<file path="config.mk">
export PLATFORM = asap7
export DESIGN_NAME = key_loader_flat
export DESIGN_NICKNAME = d
export VERILOG_FILES = /design/src/rtl/key_loader_if.sv /design/src/rtl/key_loader.sv /design/src/flat_wrapper.sv
export SDC_FILE = /design/constraint.sdc
export NUM_CORES = 1
export LEC_CHECK = 0
export BUFFER_PORTS_ARGS = -buffer_cell BUFx2_ASAP7_75t_R
export CORE_MARGIN = 1
export CORE_UTILIZATION = 37
export CORNER = BC
export CTS_CLUSTER_DIAMETER = 50
export DETAILED_ROUTE_END_ITERATION = 8
export GPL_ROUTABILITY_DRIVEN = 0
export SYNTH_ARGS = -nofsm -noshare
export SYNTH_HDL_FRONTEND = slang
export SYNTH_SLANG_ARGS = --single-unit
</file>
<file path="constraint.sdc">
# times in ps, capacitances in fF
create_clock -name clk -period 133 [get_ports clk]
set_input_delay 6.65 -clock clk [delete_from_list [all_inputs] [get_ports clk]]
set_output_delay 6.65 -clock clk [all_outputs]
set_load 2 [all_outputs]
</file>
<file path="src/rtl/key_loader_if.sv">
// key_loader_if: groups the serial key stream handshake and the key outputs.
// Handshake: a key bit moves from master to slave only on a rising clock edge
// where key_in_valid and key_in_ready are both 1; the master holds key_in
// stable while key_in_valid is high and the slave is not yet ready.
interface key_loader_if #(
    parameter int NUM_KEYS = 2
) ();
    logic                load_start;
    logic                key_in;
    logic                key_in_valid;
    logic                key_in_ready;
    logic [NUM_KEYS-1:0] key_out;
    logic                key_done;
    logic                load_err;

    // Key source side: drives the stream, observes the loader result.
    modport master (
        output load_start, key_in, key_in_valid,
        input  key_in_ready, key_out, key_done, load_err
    );

    // Loader side: accepts the stream, drives the key towards locked logic.
    modport slave (
        input  load_start, key_in, key_in_valid,
        output key_in_ready, key_out, key_done, load_err
    );
endinterface

</file>
<file path="src/rtl/key_loader.sv">
// key_loader: assembles a serial key stream LSB-first into a NUM_KEYS-bit
// register and presents it on key_out only after a complete, checked load.
// Optional feature macro: KEY_PARITY_EN adds one even-parity bit after the
// key (PAR state); a mismatch ends in ERR with load_err set. Without the
// macro, DONE follows the last key bit directly and load_err stays 0.
// state_dbg exposes the FSM state encoding for observation.
module key_loader #(
    parameter int NUM_KEYS = 2,
    parameter int ONE_TIME = 0
) (
    input  logic         clk,
    input  logic         rst_n,
    key_loader_if.slave  bus,
    output logic [2:0]   state_dbg
);
    localparam int CNT_W = $clog2(NUM_KEYS + 1);

    typedef enum logic [2:0] {
        S_IDLE = 3'd0,
        S_LOAD = 3'd1,
        S_PAR  = 3'd2,
        S_DONE = 3'd3,
        S_ERR  = 3'd4
    } state_t;

    state_t              state;
    logic [NUM_KEYS-1:0] shreg;
    logic [NUM_KEYS-1:0] shreg_next;
    logic [CNT_W-1:0]    cnt;
    logic                xfer;
    logic                last_bit;

    assign xfer      = bus.key_in_valid & bus.key_in_ready;
    assign last_bit  = (cnt == CNT_W'(NUM_KEYS - 1));
    assign state_dbg = state;

    // Shift register with the incoming bit placed at the current count.
    always_comb begin
        shreg_next = shreg;
        for (int i = 0; i < NUM_KEYS; i++) begin
            if (cnt == CNT_W'(i)) shreg_next[i] = bus.key_in;
        end
    end

    // Load FSM; every output is a register updated alongside the state.
    always_ff @(posedge clk or negedge rst_n) begin
        if (!rst_n) begin
            state            <= S_IDLE;
            shreg            <= '0;
            cnt              <= '0;
            bus.key_out      <= '0;
            bus.key_done     <= 1'b0;
            bus.load_err     <= 1'b0;
            bus.key_in_ready <= 1'b0;
        end else begin
            case (state)
                S_IDLE: begin
                    if (bus.load_start) begin
                        state            <= S_LOAD;
                        shreg            <= '0;
                        cnt              <= '0;
                        bus.key_in_ready <= 1'b1;
                    end
                end
                S_LOAD: begin
                    // A restart wins over a bit presented in the same cycle.
                    if (bus.load_start) begin
                        shreg <= '0;
                        cnt   <= '0;
                    end else if (xfer) begin
                        shreg <= shreg_next;
                        cnt   <= cnt + CNT_W'(1);
                        if (last_bit) begin
`ifdef KEY_PARITY_EN
                            state <= S_PAR;
`else
                            state            <= S_DONE;
                            bus.key_in_ready <= 1'b0;
                            bus.key_out      <= shreg_next;
                            bus.key_done     <= 1'b1;
`endif
                        end
                    end
                end
`ifdef KEY_PARITY_EN
                S_PAR: begin
                    if (bus.load_start) begin
                        state <= S_LOAD;
                        shreg <= '0;
                        cnt   <= '0;
                    end else if (xfer) begin
                        bus.key_in_ready <= 1'b0;
                        if (bus.key_in == ^shreg) begin
                            state        <= S_DONE;
                            bus.key_out  <= shreg;
                            bus.key_done <= 1'b1;
                        end else begin
                            state        <= S_ERR;
                            bus.load_err <= 1'b1;
                        end
                    end
                end
`endif
                S_DONE: begin
                    // Write-once builds keep the key until reset.
                    if (bus.load_start && (ONE_TIME == 0)) begin
                        state            <= S_LOAD;
                        shreg            <= '0;
                        cnt              <= '0;
                        bus.key_out      <= '0;
                        bus.key_done     <= 1'b0;
                        bus.key_in_ready <= 1'b1;
                    end
                end
                S_ERR: begin
                    if (bus.load_start) begin
                        state            <= S_LOAD;
                        shreg            <= '0;
                        cnt              <= '0;
                        bus.load_err     <= 1'b0;
                        bus.key_in_ready <= 1'b1;
                    end
                end
                default: begin
                    state            <= S_IDLE;
                    bus.key_in_ready <= 1'b0;
                end
            endcase
        end
    end
endmodule

</file>
<file path="src/flat_wrapper.sv">
// flat-port wrapper written by rule: the top's interface ports become plain ports
module key_loader_flat 
#(
    parameter int NUM_KEYS = 2,
    parameter int ONE_TIME = 0
)
  (clk, rst_n, state_dbg, bus_load_start, bus_key_in, bus_key_in_valid, bus_key_in_ready, bus_key_out, bus_key_done, bus_load_err);
  key_loader_if #(.NUM_KEYS(NUM_KEYS)) bus_i ();
  input  logic clk;
  input  logic rst_n;
  output logic [2:0] state_dbg;
  input wire logic [$bits(bus_i.load_start)-1:0] bus_load_start;
  input wire logic [$bits(bus_i.key_in)-1:0] bus_key_in;
  input wire logic [$bits(bus_i.key_in_valid)-1:0] bus_key_in_valid;
  output wire logic [$bits(bus_i.key_in_ready)-1:0] bus_key_in_ready;
  output wire logic [$bits(bus_i.key_out)-1:0] bus_key_out;
  output wire logic [$bits(bus_i.key_done)-1:0] bus_key_done;
  output wire logic [$bits(bus_i.load_err)-1:0] bus_load_err;
  assign bus_i.load_start = bus_load_start;
  assign bus_i.key_in = bus_key_in;
  assign bus_i.key_in_valid = bus_key_in_valid;
  assign bus_key_in_ready = bus_i.key_in_ready;
  assign bus_key_out = bus_i.key_out;
  assign bus_key_done = bus_i.key_done;
  assign bus_load_err = bus_i.load_err;
  key_loader #(.NUM_KEYS(NUM_KEYS), .ONE_TIME(ONE_TIME)) u_core (.clk(clk), .rst_n(rst_n), .bus(bus_i), .state_dbg(state_dbg));
endmodule
</file>
<file path="asap7_excerpts/config.mk">
# Some lines of asap7/config.mk
# The design's config.mk overrides what is set with ?=.
export DONT_USE_CELLS          = *x1p*_ASAP7* *xp*_ASAP7*
export DONT_USE_CELLS          += SDF* ICG*
export MIN_ROUTING_LAYER       ?= M2
export MIN_CLK_ROUTING_LAYER   ?= M4
export MAX_ROUTING_LAYER       ?= M7
</file>
<file path="asap7_excerpts/tech.lef">
# Some lines of asap7/lef/asap7_tech_1x_201209.lef
LAYER M1
  TYPE ROUTING ;
  DIRECTION VERTICAL ;
  PITCH 0.036 ;
  WIDTH 0.018 ;
END M1
LAYER M2
  TYPE ROUTING ;
  DIRECTION HORIZONTAL ;
  WIDTH 0.018 ;
  PITCH 0.045 0.036 ;
END M2
LAYER M3
  TYPE ROUTING ;
  DIRECTION VERTICAL ;
  PITCH 0.036 ;
  WIDTH 0.018 ;
END M3
LAYER M4
  TYPE ROUTING ;
  DIRECTION HORIZONTAL ;
  PITCH 0.048 ;
  WIDTH 0.024 ;
END M4
LAYER M5
  TYPE ROUTING ;
  DIRECTION VERTICAL ;
  PITCH 0.048 ;
  WIDTH 0.024 ;
END M5
LAYER M6
  TYPE ROUTING ;
  DIRECTION HORIZONTAL ;
  PITCH 0.064 ;
  WIDTH 0.032 ;
END M6
LAYER M7
  TYPE ROUTING ;
  DIRECTION VERTICAL ;
  PITCH 0.064 ;
  WIDTH 0.032 ;
  TYPE ROUTING ;
  DIRECTION VERTICAL ;
END M7
# Some lines of asap7/lef/asap7sc7p5t_28_R_1x_220121a.lef
SITE asap7sc7p5t
  CLASS CORE ;
  SIZE 0.054 BY 0.270 ;
END asap7sc7p5t
</file>
<file path="asap7_excerpts/setRC.tcl">
# Some lines of asap7/setRC.tcl
# kohm/um and fF/um, for estimates until the routed wires are extracted.
set_layer_rc -layer M2 -resistance 4.62311E-02 -capacitance 1.84542E-01
set_layer_rc -layer M3 -resistance 3.63251E-02 -capacitance 1.53955E-01
set_layer_rc -layer M4 -resistance 2.03083E-02 -capacitance 1.89434E-01
set_layer_rc -layer M5 -resistance 1.93005E-02 -capacitance 1.71593E-01
set_layer_rc -layer M6 -resistance 1.18619E-02 -capacitance 1.76146E-01
set_layer_rc -layer M7 -resistance 1.25311E-02 -capacitance 1.47030E-01
set_wire_rc -signal -resistance 3.23151E-02 -capacitance 1.73323E-01
set_wire_rc -clock -resistance 5.13971E-02 -capacitance 1.44549E-01
</file>
<file path="asap7_excerpts/cells.lib">
/* An excerpt, not the whole library; the values are those that the flow read. It holds, for a
   selection of cell families, the type with the most total area after synthesis (run 1). It also
   covers part of the worst setup path after layout (run 1). Some of that path's arcs have their
   delay table, with only the index points near the path's slews and loads. Of an arc's conditions,
   only those that set its delay on the path are kept. Further tables are examples, with their first
   few index points only. Units and nominal conditions, the same in each file, are given once. Other
   cells, attributes and tables are omitted. */
/* asap7/lib/NLDM/asap7sc7p5t_AO_RVT_FF_nldm_211120.lib.gz */
library (asap7sc7p5t_AO_RVT_FF_nldm_211120) {
  delay_model : table_lookup;
  capacitive_load_unit (1,ff);
  leakage_power_unit : "1pW";
  time_unit : "1ps";
  voltage_unit : "1V";
  nom_temperature : 0;
  nom_voltage : 0.77;
  operating_conditions (PVT_0P77V_0C) {
    process : 1;
    temperature : 0;
    voltage : 0.77;
  }
  lu_table_template (delay_template_7x7_x1) {
    variable_1 : input_net_transition;
    variable_2 : total_output_net_capacitance;
  }
  power_lut_template (power_template_7x7_x1) {
    variable_1 : input_transition_time;
    variable_2 : total_output_net_capacitance;
  }
  cell (AO21x1_ASAP7_75t_R) {
    area : 0.08748;
    leakage_power () {
      value : 82.0151;
    }
    pin (Y) {
      direction : output;
      function : "(A1 * A2) + (B)";
      max_capacitance : 46.08;
      timing () {
        related_pin : "B";
        timing_sense : positive_unate;
        timing_type : combinational;
        when : "(!A1 * A2)";
        cell_rise (delay_template_7x7_x1) {
          index_1 ("5, 10, 20");
          index_2 ("0.72, 1.44");
          values ( \
            "10.343, 12.4777", \
            "11.8318, 13.9384", \
            "13.9533, 16.1035" \
          );
        }
      }
      internal_power () {
        related_pin : "B";
        when : "(!A1 * !A2)";
        rise_power (power_template_7x7_x1) {
          index_1 ("5, 10, 20");
          index_2 ("0.72, 1.44");
          values ( \
            "0.124563, 0.130423", \
            "0.118582, 0.123404", \
            "0.11508, 0.119451" \
          );
        }
      }
    }
    pin (A1) {
      direction : input;
      capacitance : 0.620008;
      rise_capacitance : 0.620008;
      fall_capacitance : 0.611597;
    }
    pin (A2) {
      direction : input;
      capacitance : 0.634173;
      rise_capacitance : 0.634173;
      fall_capacitance : 0.634001;
    }
    pin (B) {
      direction : input;
      capacitance : 0.634463;
      rise_capacitance : 0.626818;
      fall_capacitance : 0.634463;
    }
  }
}
/* asap7/lib/NLDM/asap7sc7p5t_OA_RVT_FF_nldm_211120.lib.gz */
library (asap7sc7p5t_OA_RVT_FF_nldm_211120) {
  lu_table_template (delay_template_7x7_x1) {
    variable_1 : input_net_transition;
    variable_2 : total_output_net_capacitance;
  }
  cell (OA211x2_ASAP7_75t_R) {
    area : 0.11664;
    pin (Y) {
      direction : output;
      function : "(A1 * B * C) + (A2 * B * C)";
      max_capacitance : 92.16;
      timing () {
        related_pin : "C";
        timing_sense : positive_unate;
        timing_type : combinational;
        when : "(A1 * !A2 * B)";
        cell_rise (delay_template_7x7_x1) {
          index_1 ("20, 40, 80");
          index_2 ("1.44, 2.88");
          values ( \
            "22.3236, 25.1895", \
            "24.4322, 27.3578", \
            "27.3216, 30.3027" \
          );
        }
      }
    }
    pin (A1) {
      direction : input;
      capacitance : 0.541166;
      rise_capacitance : 0.536639;
      fall_capacitance : 0.541166;
    }
    pin (A2) {
      direction : input;
      capacitance : 0.570419;
      rise_capacitance : 0.570067;
      fall_capacitance : 0.570419;
    }
    pin (B) {
      direction : input;
      capacitance : 0.437017;
      rise_capacitance : 0.437017;
      fall_capacitance : 0.430291;
    }
    pin (C) {
      direction : input;
      capacitance : 0.447261;
      rise_capacitance : 0.447261;
      fall_capacitance : 0.439142;
    }
  }
}
/* asap7/lib/NLDM/asap7sc7p5t_SIMPLE_RVT_FF_nldm_211120.lib.gz */
library (asap7sc7p5t_SIMPLE_RVT_FF_nldm_250407) {
  lu_table_template (delay_template_7x7) {
    variable_1 : input_net_transition;
    variable_2 : total_output_net_capacitance;
  }
  cell (AND3x1_ASAP7_75t_R) {
    area : 0.08748;
    cell_leakage_power : 64.4823;
    leakage_power () {
      value : 64.4823;
    }
    pin (Y) {
      direction : output;
      function : "(A * B * C)";
      max_capacitance : 46.08;
    }
    pin (A) {
      direction : input;
      capacitance : 0.653322;
      rise_capacitance : 0.652422;
      fall_capacitance : 0.653322;
    }
    pin (B) {
      direction : input;
      capacitance : 0.612447;
      rise_capacitance : 0.612447;
      fall_capacitance : 0.601276;
    }
    pin (C) {
      direction : input;
      capacitance : 0.645417;
      rise_capacitance : 0.645417;
      fall_capacitance : 0.633478;
    }
  }
  cell (AND4x2_ASAP7_75t_R) {
    area : 0.11664;
    pin (Y) {
      direction : output;
      function : "(A * B * C * D)";
      max_capacitance : 92.16;
      timing () {
        related_pin : "B";
        timing_sense : positive_unate;
        timing_type : combinational;
        cell_rise (delay_template_7x7) {
          index_1 ("10, 20, 40");
          index_2 ("2.88, 5.76, 11.52");
          values ( \
            "29.3006, 34.6245, 43.6034", \
            "31.3066, 36.6259, 45.605", \
            "35.1173, 40.4947, 49.5146" \
          );
        }
      }
    }
    pin (A) {
      direction : input;
      capacitance : 0.656848;
      rise_capacitance : 0.655768;
      fall_capacitance : 0.656848;
    }
    pin (B) {
      direction : input;
      capacitance : 0.613642;
      rise_capacitance : 0.613642;
      fall_capacitance : 0.602716;
    }
    pin (C) {
      direction : input;
      capacitance : 0.611367;
      rise_capacitance : 0.611367;
      fall_capacitance : 0.600087;
    }
    pin (D) {
      direction : input;
      capacitance : 0.629098;
      rise_capacitance : 0.629098;
      fall_capacitance : 0.616871;
    }
  }
  cell (NAND2x1_ASAP7_75t_R) {
    area : 0.08748;
    cell_leakage_power : 73.0228;
    leakage_power () {
      value : 73.0228;
    }
    pin (Y) {
      direction : output;
      function : "(!A) + (!B)";
      max_capacitance : 46.08;
    }
    pin (A) {
      direction : input;
      capacitance : 1.07898;
      rise_capacitance : 1.07898;
      fall_capacitance : 1.04531;
    }
    pin (B) {
      direction : input;
      capacitance : 1.08055;
      rise_capacitance : 1.07894;
      fall_capacitance : 1.08055;
    }
  }
  cell (NOR2x2_ASAP7_75t_R) {
    area : 0.1458;
    pin (Y) {
      direction : output;
      function : "(!A * !B)";
      max_capacitance : 92.16;
      timing () {
        related_pin : "A";
        timing_sense : negative_unate;
        timing_type : combinational;
        cell_rise (delay_template_7x7) {
          index_1 ("10, 20, 40");
          index_2 ("1.44, 2.88, 5.76");
          values ( \
            "8.0315, 10.0268, 13.8147", \
            "9.58337, 11.9701, 16.1739", \
            "11.6661, 14.6001, 19.6314" \
          );
        }
      }
    }
    pin (A) {
      direction : input;
      capacitance : 2.10831;
      rise_capacitance : 2.03878;
      fall_capacitance : 2.10831;
    }
    pin (B) {
      direction : input;
      capacitance : 2.22658;
      rise_capacitance : 2.22658;
      fall_capacitance : 2.22236;
    }
  }
}
/* asap7/lib/NLDM/asap7sc7p5t_SEQ_RVT_FF_nldm_220123.lib */
library (asap7sc7p5t_SEQ_RVT_FF_nldm_220123) {
  lu_table_template (delay_template_7x7) {
    variable_1 : input_net_transition;
    variable_2 : total_output_net_capacitance;
  }
  power_lut_template (passive_power_template_7x1) {
    variable_1 : input_transition_time;
  }
  cell (DFFASRHQNx1_ASAP7_75t_R) {
    area : 0.37908;
    leakage_power () {
      value : 190.671;
    }
    pin (QN) {
      direction : output;
      function : "IQN";
      max_capacitance : 46.08;
      timing () {
        related_pin : "CLK";
        timing_sense : non_unate;
        timing_type : rising_edge;
        cell_fall (delay_template_7x7) {
          index_1 ("5, 10, 20, 40");
          index_2 ("2.88, 5.76");
          values ( \
            "46.7566, 56.3899", \
            "48.2945, 57.9249", \
            "51.0991, 60.73", \
            "55.2367, 64.8754" \
          );
        }
      }
    }
    pin (CLK) {
      direction : input;
      capacitance : 0.503152;
      rise_capacitance : 0.503152;
      fall_capacitance : 0.502958;
      internal_power () {
        when : "(!D * !RESETN * !SETN * !QN)";
        rise_power (passive_power_template_7x1) {
          index_1 ("5, 10, 20");
          values ( \
            "0.3345, 0.32966, 0.324972" \
          );
        }
      }
    }
    pin (D) {
      direction : input;
      capacitance : 0.623429;
      rise_capacitance : 0.623429;
      fall_capacitance : 0.620511;
    }
    pin (RESETN) {
      direction : input;
      capacitance : 0.802909;
      rise_capacitance : 0.802909;
      fall_capacitance : 0.800303;
    }
    pin (SETN) {
      direction : input;
      capacitance : 1.16446;
      rise_capacitance : 1.16211;
      fall_capacitance : 1.16446;
    }
    ff (IQN,IQNN) {
      clear : "!SETN";
      clocked_on : "CLK";
      next_state : "!D";
      preset : "!RESETN";
    }
  }
}
</file>
Word level (Yosys, flattened, before mapping) --
Cells that the tools add are included.
Storage, ports and cells: output and inout bits 8, input port bits 5, logic and storage cells 54, register bits 11
Operators by class: add/sub/neg operators 1, reductions and logical operators 8, mux-type cells 28, eq/ne operators 10, bitwise operators 1
Operators by type and width (number):
- $mux 2 | 8
- $mux 3 | 4
- $pmux 2 s2 | 3
- $mux 1 | 10
- $ne 2x1->1 const B | 3
- $pmux 3 s2 | 1
- $reduce_and 5->1 | 1
- $ne 2x2->1 const B | 2
- $pmux 1 s2 | 2
- $reduce_and 4->1 | 1
- $reduce_bool 2->1 | 2
- $eq 3x1->1 const B | 1
- $eq 3x2->1 const B | 1
- $eq 3x3->1 const B | 1
- $logic_not 3->1 | 1
- $ne 3x2->1 const B | 1
- $reduce_and 3->1 | 1
- $reduce_or 3->1 | 1
- $add 2x1->2 const B | 1
- $eq 2x1->1 const B | 1
- $logic_not 2->1 | 1
- $and 1x1->1 | 1

Depth between registers and ports, before layout --
Gate-level depths: netlist (run 1).
depth in word-level cells 6, depth in mapped cells 5

Worst setup path after synthesis (run 1) --
OpenSTA, ideal clock, no wires.
path type register to register, start register u_core.state[0], in the netlist u_core.state_dbg[0], end register, netlist name u_core.bus.key_in_ready, arrival time 139.0 ps, path buffers 1, data required time 127.1 ps, setup slack -12.0 ps, stages on the path, launching flop included 6, cells stage by stage DFFASRHQNx1 BUFx4f NOR2x2 AND4x2 NAND2x2 OA211x2
On the way: word-level cells in the longest chain between the ends 4
Ends and longest elaborated chain:
- start, declared | RTL line key_loader.sv:26 | state_t state;
- start signal, assigned | RTL line key_loader.sv:48 | state <= S_IDLE;
- start signal, assigned | RTL line key_loader.sv:59 | state <= S_LOAD;
- start signal, assigned | RTL line key_loader.sv:77 | state <= S_DONE;
- $eq 3x2->1 (tied with other cells) | RTL line key_loader.sv:56 | case (state)
- $reduce_or 3->1 (no source line)
- $ne 2x1->1 (no source line)
- $reduce_and 4->1 (no source line)
Parallel ways exist; a longest one is shown, timed or not. A chain may end at the register's enable or synchronous reset.

Final worst setup path (run 1) --
start register u_core.state[0], in the netlist u_core.state_dbg[0], end register u_core.shreg[0]
On the way: word-level cells in the longest chain between the ends 4
Ends and longest elaborated chain:
- $eq 3x2->1 (tied with other cells) | RTL line key_loader.sv:56
- $reduce_or 3->1 (no source line)
- $ne 2x1->1 (no source line) / $reduce_bool 2->1 (equally long branches)
- $reduce_and 3->1 (no source line)
- end signal, assigned | RTL line key_loader.sv:71 | shreg <= shreg_next;
- end, declared | RTL line key_loader.sv:27 | logic [NUM_KEYS-1:0] shreg;
Parallel ways exist; a longest one is shown, timed or not.

The excerpt's cells in the synthesized netlist (run 1) --
Cells by type:
- DFFASRHQNx1 | number 9, area of all instances 3.412 um^2
- AO21x1 | number 7, area of all instances 0.612 um^2
- NAND2x1 | number 4, area of all instances 0.350 um^2
- AND3x1 | number 3, area of all instances 0.262 um^2
- OA211x2 | number 2, area of all instances 0.233 um^2
- NOR2x2 | number 1, area of all instances 0.146 um^2
- AND4x2 | number 1, area of all instances 0.117 um^2
- other types (15) | number 26, area of all instances 2.172 um^2
- total | number 53, area of all instances 7.305 um^2

Slew, load and delay along the final worst setup path (run 1) --
Loads are pin plus wire capacitance. Wire resistance can move a delay away from a plain table lookup.
Start of the path: path type register to register, clock arrival at the launching flip-flop 28.1 ps
Arc by arc:
- DFFASRHQNx1 | arc CLK->QN, edges rise->fall, input wire delay 0.0 ps, input transition 12.8 ps, fanout 2, load 2.89 fF, arc delay 49.1 ps, arrival at the output 77.2 ps
- NOR2x2 | arc A->Y, edges fall->rise, input wire delay 0.1 ps, input transition 27.2 ps, fanout 2, load 1.43 fF, arc delay 10.3 ps, arrival at the output 87.6 ps
- AND4x2 | arc B->Y, edges rise->rise, input wire delay 0.1 ps, input transition 10.7 ps, fanout 6, load 5.42 fF, arc delay 34.0 ps, arrival at the output 121.7 ps
- OA211x2 | arc C->Y, edges rise->rise, input wire delay 0.3 ps, input transition 24.6 ps, fanout 1, load 0.67 fF, arc delay 21.3 ps, arrival at the output 143.3 ps
- AO21x1 | arc B->Y, edges rise->rise, input wire delay 0.0 ps, input transition 7.9 ps, fanout 1, load 0.95 fF, arc delay 11.8 ps, arrival at the output 155.1 ps
At the end point: arrival time 155.3 ps, data required time 148.4 ps, setup slack -6.9 ps

==> results of run 1 <==
==> cells by family after synthesis <==
family,Yosys count
other,2
and+or+nand+nor,14
AOI/OAI and AO/OA,16
DFF,9
buffers and inverters,12
==> worst max-delay path: cells and delay by family, from the launching register on <==
family / cells / cell delay, ps
flops: 1 / 49
compound gates: 2 / 33
simple gates: 2 / 44
==> metrics by stage <==
stage               instance area (µm²)  hold WS [ps]  cells  setup TNS (ps)
floorplan                          7.73         -10.3     62           -43.5
global placement                   9.39          11.5    105           -16.3
detailed placement                 9.39          11.5    105           -21.2
CTS                                10.1          9.45    114           -24.1
global route                       10.1          10.3    114           -38.4
finish                             10.1          9.64    114           -26.8
==> worst paths after layout <==
check / end / from
worst max-delay path: u_core.shreg[0] / u_core.state_dbg[0]
worst min-delay path: u_core.bus.key_done / rst_n
worst max register to register: u_core.shreg[0] / u_core.state_dbg[0]
worst min register to register: u_core.cnt[1] / u_core.cnt[1]
max in group asynchronous: u_core.state_dbg[1] / rst_n
min in group clk: u_core.state_dbg[1] / bus_load_start
==> cells in the final DEF (no fill, tap or decap) <==
cell         instances
NAND2x2              1
AO32x1               1
DFFASRHQNx1          9
OA21x2               2
AND4x1               1
AND2x2               2
INVx2                2
BUFx2               18
OAI21x1              2
AOI21x1              2
NAND2x1              4
OA211x2              2
INVx1                5
AND4x2               1
AND3x1               3
NOR2x2               1
NOR2x1               1
TIEHIx1              9
INVx3                1
AO21x1               7
BUFx3                6
TIELOx1              2
==> per-layer routing <==
layer  up-vias  GRT usage [%]
M1         218              -
M2         293           8.93
M3          40           7.66
M4          13           1.62
M5           0           2.80
M6           0              0
M7           -              0
==> layout make-up <==
| cell class | instances | share of cell area [%] |
|---|---|---|
| multi-input combinational | 30 | 29.9 |
| timing repair buffer | 20 | 15.3 |
| sequential | 9 | 33.8 |
| tie | 11 | 4.77 |
| clock buffer | 4 | 2.89 |
| inverter | 8 | 4.05 |
| tap | 32 | 9.25 |
==> registers in the layout (all words and copies together) (netlist names) <==
signal and cells:
u_core.bus.key_in_ready 1, u_core.state_dbg 2, u_core.shreg 1, u_core.bus.key_done 1
u_core.cnt 2, u_core.bus.key_out 2
==> power by group through the flow <==
stage / clock network (µW) / logic [µW] / registers (µW)
finish: 75.6 / 173 / 149
global placement: 0 / 171 / 151
CTS: 76.3 / 174 / 149
global route: 81.1 / 182 / 151
floorplan: 0 / 118 / 150
detailed placement: 0 / 171 / 152
==> repair_timing <==
item / CTS / global route
cloned: 0 / 0
endpoints found under the hold margin: 11 / 0
hold buffers: 5 / 0
gates resized for setup: 1 / 2
setup endpoints to repair: 6 / 8
pin swaps: 3 / 0
==> out/results.ini, run 1 <==
[worst_setup_path]
crit_arrival_ps = 155
crit_fanout = 6
ff2ff_setup_slack_ps = -7
crit_chain = NOR2x2, AND4x2, OA211x2, AO21x1
cp-start-kind = register
crit_slowest_cell = DFFASRHQNx1
worstSetupPathType = reg -> reg
endpoint_kind = register
cp_data_required_time_ps = 148
crit_path_max_incr_delay_ps = 49
r2r_cells = 4

[timing]
finalClockSkew_ps = 1.65
hold_viol = 0
setup_viol = 6
setup_slack_ps = -6.89
period_minus_slack_ps = 140
slew_violations = 0
fmax_mhz = 7150
rsz0062_at_grt = true
fin_crit_sh_pct = 105
relSlewSlack_pct = 89.4
tightest_slew_ps = 33.8

[route]
drc = 0
drtPass1Iterations = 2
ant_nets = 0
vias = 564
drt_wl_total_um = 129
m2Wirelength_um = 48
avgViaCountPerCell = 4.95
route.m4.wl_um = 9
routedWlPerCell_um = 1.13
top_layer = M5
drt_iter0_drc = 9
routed-wl-m3_um = 61

[finish]
fill_cells = 109
seq_area_um2 = 3.41
final_core_util_pct = 53.4
drive_gt1_share_pct = 43.9
syn_to_final_growth_pct = 38.1
n_antenna_cell = 0
multi_input_area_um2 = 3.02
fin_nets = 88

[clock_tree]
tritoncts = done
clock_sinks = 9
clock_latency_ps = 28
h-tree-depth = 1
postCtsSetupRepairBufs = 0
cts_buffer_depth = 2
cts_buffers = 3
clk_pin_slew_ps = 13
cts_root_buf = BUFx2

[yosys]
async_flop_share_pct = 100
synth_simple_gate_area_share_pct = 19.0
postSynthAreaPerCell_um2 = 0.138
synth_warnings = 1
yosys.area_share.xor_xnor_pct = 0
synth_ff_type = DFFASRHQNx1
seq_area_frac_synth_pct = 46.7
netlist_area_um2 = 7.31
synth_comb_area_leader = compound AO/OA/AOI/OAI gates
synthAdderAreaFrac_pct = 0
synth_top_cell_area_share_pct = 46.7
post-synth-top-count-cell = DFFASRHQNx1
synth_cells = 53
synth_compound_area_share_pct = 22.4
synth.top_cells.by_area = DFFASRHQNx1 47%, AO21x1 8.4%, NAND2x1 4.8%, AND3x1 3.6%, INVx1 3.6%
synth_seq_cells = 9
ys_types = 22
synth_largest_area_cell = DFFASRHQNx1
synthTopCellsByCount = 9 x DFFASRHQNx1, 7 x AO21x1, 6 x INVx1, 4 x NAND2x1, 3 x AND3x1

[power_and_ir_drop]
comb_power_share_pct = 43.6
switching_power_uw = 143
design_power_total_uw = 398
p_leak_uw = 0.00492
vdd_drop_max_mv = 10.2
intPower_uw = 255
power_frac_seq_pct = 37.5
sw_frac_of_total_pct = 36.0
p_per_area_nw_per_um2 = 39500
power.clock.fraction_pct = 19.0

[grt]
grt_pass1_vias = 532
grt_pass1_wl_um = 217
grt_max_degree = 10
groute.usage.overall_pct = 4.23
grt_overflow = 0

[die]
start_util_pct = 38.7
coreArea_um2 = 18.9
die_area_um2 = 41.5
pin_count = 13
die_h_um = 6.44
std_cell_rows = 16
dieWidth_um = 6.44

[place]
dp_slack_ps = -5.46
dpl.hpwl_um = 105
io_buffers = 10

[outcome]
status = finished, violations left
violations = setup timing

[worst_hold_path]
hold_path_class = in -> async

[run]
drv_cap = 0

(Power assumes the default switching activity.)
==> inputs of run 2 (changes only) <==
- ABC_AREA: default -> 1
- CORE_ASPECT_RATIO: default -> 1.2
- SLEW_MARGIN: default -> 20
==> out/results.ini, run 2 <==
[outcome]
status = finished, violations left
violations = setup timing

[worst_setup_path]
critPathTopFamily = simple AND/OR/NAND/NOR gates
crit_arrival_ps = 153
crit_slowest_cell = DFFASRHQNx1
cp-start-kind = register
crit_top_cell = NAND2x1
crit_chain = BUFx3, NOR2x2, NAND2x2, NOR2x1, NAND2x1, NAND2x1
crit_path_max_incr_delay_ps = 46
worstSetupPathType = reg -> reg
path_buf_inv = 1
endpoint_kind = register
crit_fanout = 4
rr_startpoint = u_core.state_dbg[0]
startpoint = u_core.state_dbg[0]
cp_data_required_time_ps = 148

[yosys]
post-synth-top-count-cell = NAND2x1
ys_types = 19
synth.top_cells.by_area = DFFASRHQNx1 37%, OAI21x1 16%, NAND2x1 15%, NOR2x2 5.8%, AOI21x1 4.6%
synth_warnings = 1
seq_area_frac_synth_pct = 37.4
async_flop_share_pct = 100
synth_cells = 78
synth_seq_cells = 10
netlist_area_um2 = 10.1
synthTopCellsByCount = 17 x NAND2x1, 14 x OAI21x1, 10 x DFFASRHQNx1, 10 x INVx1
synth_top_cell_area_share_pct = 37.4
synth_largest_area_cell = DFFASRHQNx1
synth_ff_type = DFFASRHQNx1
postSynthAreaPerCell_um2 = 0.130

[power_and_ir_drop]
comb_power_share_pct = 53.6
p_leak_uw = 0.00790
p_per_area_nw_per_um2 = 40300
power.clock.fraction_pct = 17.8
switching_power_uw = 243
vdd_drop_max_mv = 12.7
intPower_uw = 336
power_frac_seq_pct = 28.6
sw_frac_of_total_pct = 42.0

[route]
vias = 718
route.m4.wl_um = 10
routed-wl-m3_um = 93
drtPass1Iterations = 2
ant_nets = 0
m2Wirelength_um = 59
routedWlPerCell_um = 1.09
drc = 0
drt_wl_total_um = 170
avgViaCountPerCell = 4.60
drt_iter0_drc = 4

[grt]
use_m3_pct = 9.89
busiest_layer = M3
groute.usage.overall_pct = 4.80
grt_overflow = 0
grt_max_degree = 11
grt_pass1_vias = 739
m4_usage_pct = 1.85
grt_use_m2_pct = 9.56
grt_pass1_wl_um = 303

[place]
dpl.hpwl_um = 148
io_buffers = 10

[finish]
final_core_util_pct = 56.6
drive_gt1_share_pct = 40.5
final_cell_mix = 16 x BUFx2, 14 x NAND2x1, 14 x OAI21x1
fill_cells = 149
syn_to_final_growth_pct = 41.7
n_antenna_cell = 0
final_common_cell = BUFx2
fin_nets = 122

[clock_tree]
clock_sinks = 10
cts_buffers = 3
cts_root_buf = BUFx2
cts_buffer_depth = 2
clk_pin_slew_ps = 15
clock_latency_ps = 29
tritoncts = done
h-tree-depth = 1

[timing]
rsz0062_at_grt = true
setup_slack_ps = -4.68
hold_viol = 0
relSlewSlack_pct = 87.0
period_minus_slack_ps = 138
tightest_slew_ps = 41.7
fmax_mhz = 7260
slew_violations = 0
setup_tns_ps = -15.6
setup_viol = 6
finalClockSkew_ps = 2.08
holdWs_ps = 1.37
fin_crit_sh_pct = 104

[die]
pin_count = 13
coreArea_um2 = 25.4
std_cell_rows = 20
dieWidth_um = 6.78
die_h_um = 7.73
die_area_um2 = 52.4
start_util_pct = 39.9

[worst_hold_path]
hp-start = bus_load_start
hold_path_class = in -> reg

[run]
drv_cap = 0

## run 2: changes by cell type after synthesis, moves of 2 or more
| cell | change |
|---|---|
| AND3x1 | -3 |
| NAND2x1 | +13 |
| OA21x2 | -2 |
| NOR2x2 | +3 |
| OA211x2 | -2 |
| AO21x1 | -4 |
| INVx1 | +4 |
| AOI21x1 | +2 |
| OAI21x1 | +12 |
## run 2: what timing repair did
item | in CTS | in global routing
resized for setup | 0 | 3
endpoints found under the setup margin | 8 | 10
hold buffers | 4 | 0
pin swaps | 5 | 0
setup buffers | 1 | 1
hold endpoints to repair | 12 | 0
## run 2: worst paths after layout
check | end | slack, ps | cells past startpoint
min in group asynchronous | u_core.cnt[1] | 11 | 4
worst min-delay path | u_core.state_dbg[1] | 1 | 3
max in group asynchronous | u_core.bus.key_out[0] | 111 | 4
worst max register to register | u_core.shreg[1] | -5 | 6
worst min register to register | u_core.bus.key_done | 44 | 3
worst max-delay path | u_core.shreg[1] | -5 | 6
## run 2: kinds of logic after synthesis
family | after synthesis | share of synthesized area (%)
and+or+nand+nor | 26 | 25.5
AOI/OAI and AO/OA | 22 | 25.0
buffers and inverters | 18 | 11.2
DFF | 10 | 37.4
other | 2 | 0.863
## run 2: cell type report
type                            instances  area (µm²)  area share [%]
Tie cell                               12       0.525            3.65
Tap cell                               40        1.17            8.12
Clock buffer                            4       0.394            2.74
Sequential cell                        10        3.79            26.4
Timing Repair Buffer                   28        2.43            17.0
Inverter                               14       0.758            5.28
Multi-Input combinational cell         48        5.29            36.9
## run 2: through the flow
step,instances,setup slack [ps],cell area [µm²],total power (µW)
detailed placement,146,-1.40,13.4,471
floorplan,88,-9.82,10.8,386
global placement,146,-1.51,13.4,470
finish,156,-4.68,14.4,579
CTS,155,-4.68,14.2,581
global route,156,-9.78,14.4,603
## run 2: power by group through the flow
stage / Sequential (µW) / Clock (µW) / Combinational (µW)
2_1_floorplan: 170 / 0 / 216
3_3_place_gp: 168 / 0 / 302
3_5_place_dp: 168 / 0 / 303
4_1_cts: 166 / 105 / 311
5_1_grt: 167 / 109 / 328
6_report: 165 / 103 / 310
## run 2: routing by layer
layer  part of all wire, %  up-vias
M3                      55       28
M7                       0        -
M1                       -      302
M2                      35      374
M6                       0        0
M4                     5.9       14
M5                     3.5        0
## run 2: worst reg2reg max path, stage delays in order, from the launching register on
cell	delay [ps]
DFFASRHQNx1	46
BUFx3	20
NOR2x2	12
NAND2x2	13
NOR2x1	15
NAND2x1	9
NAND2x1	8
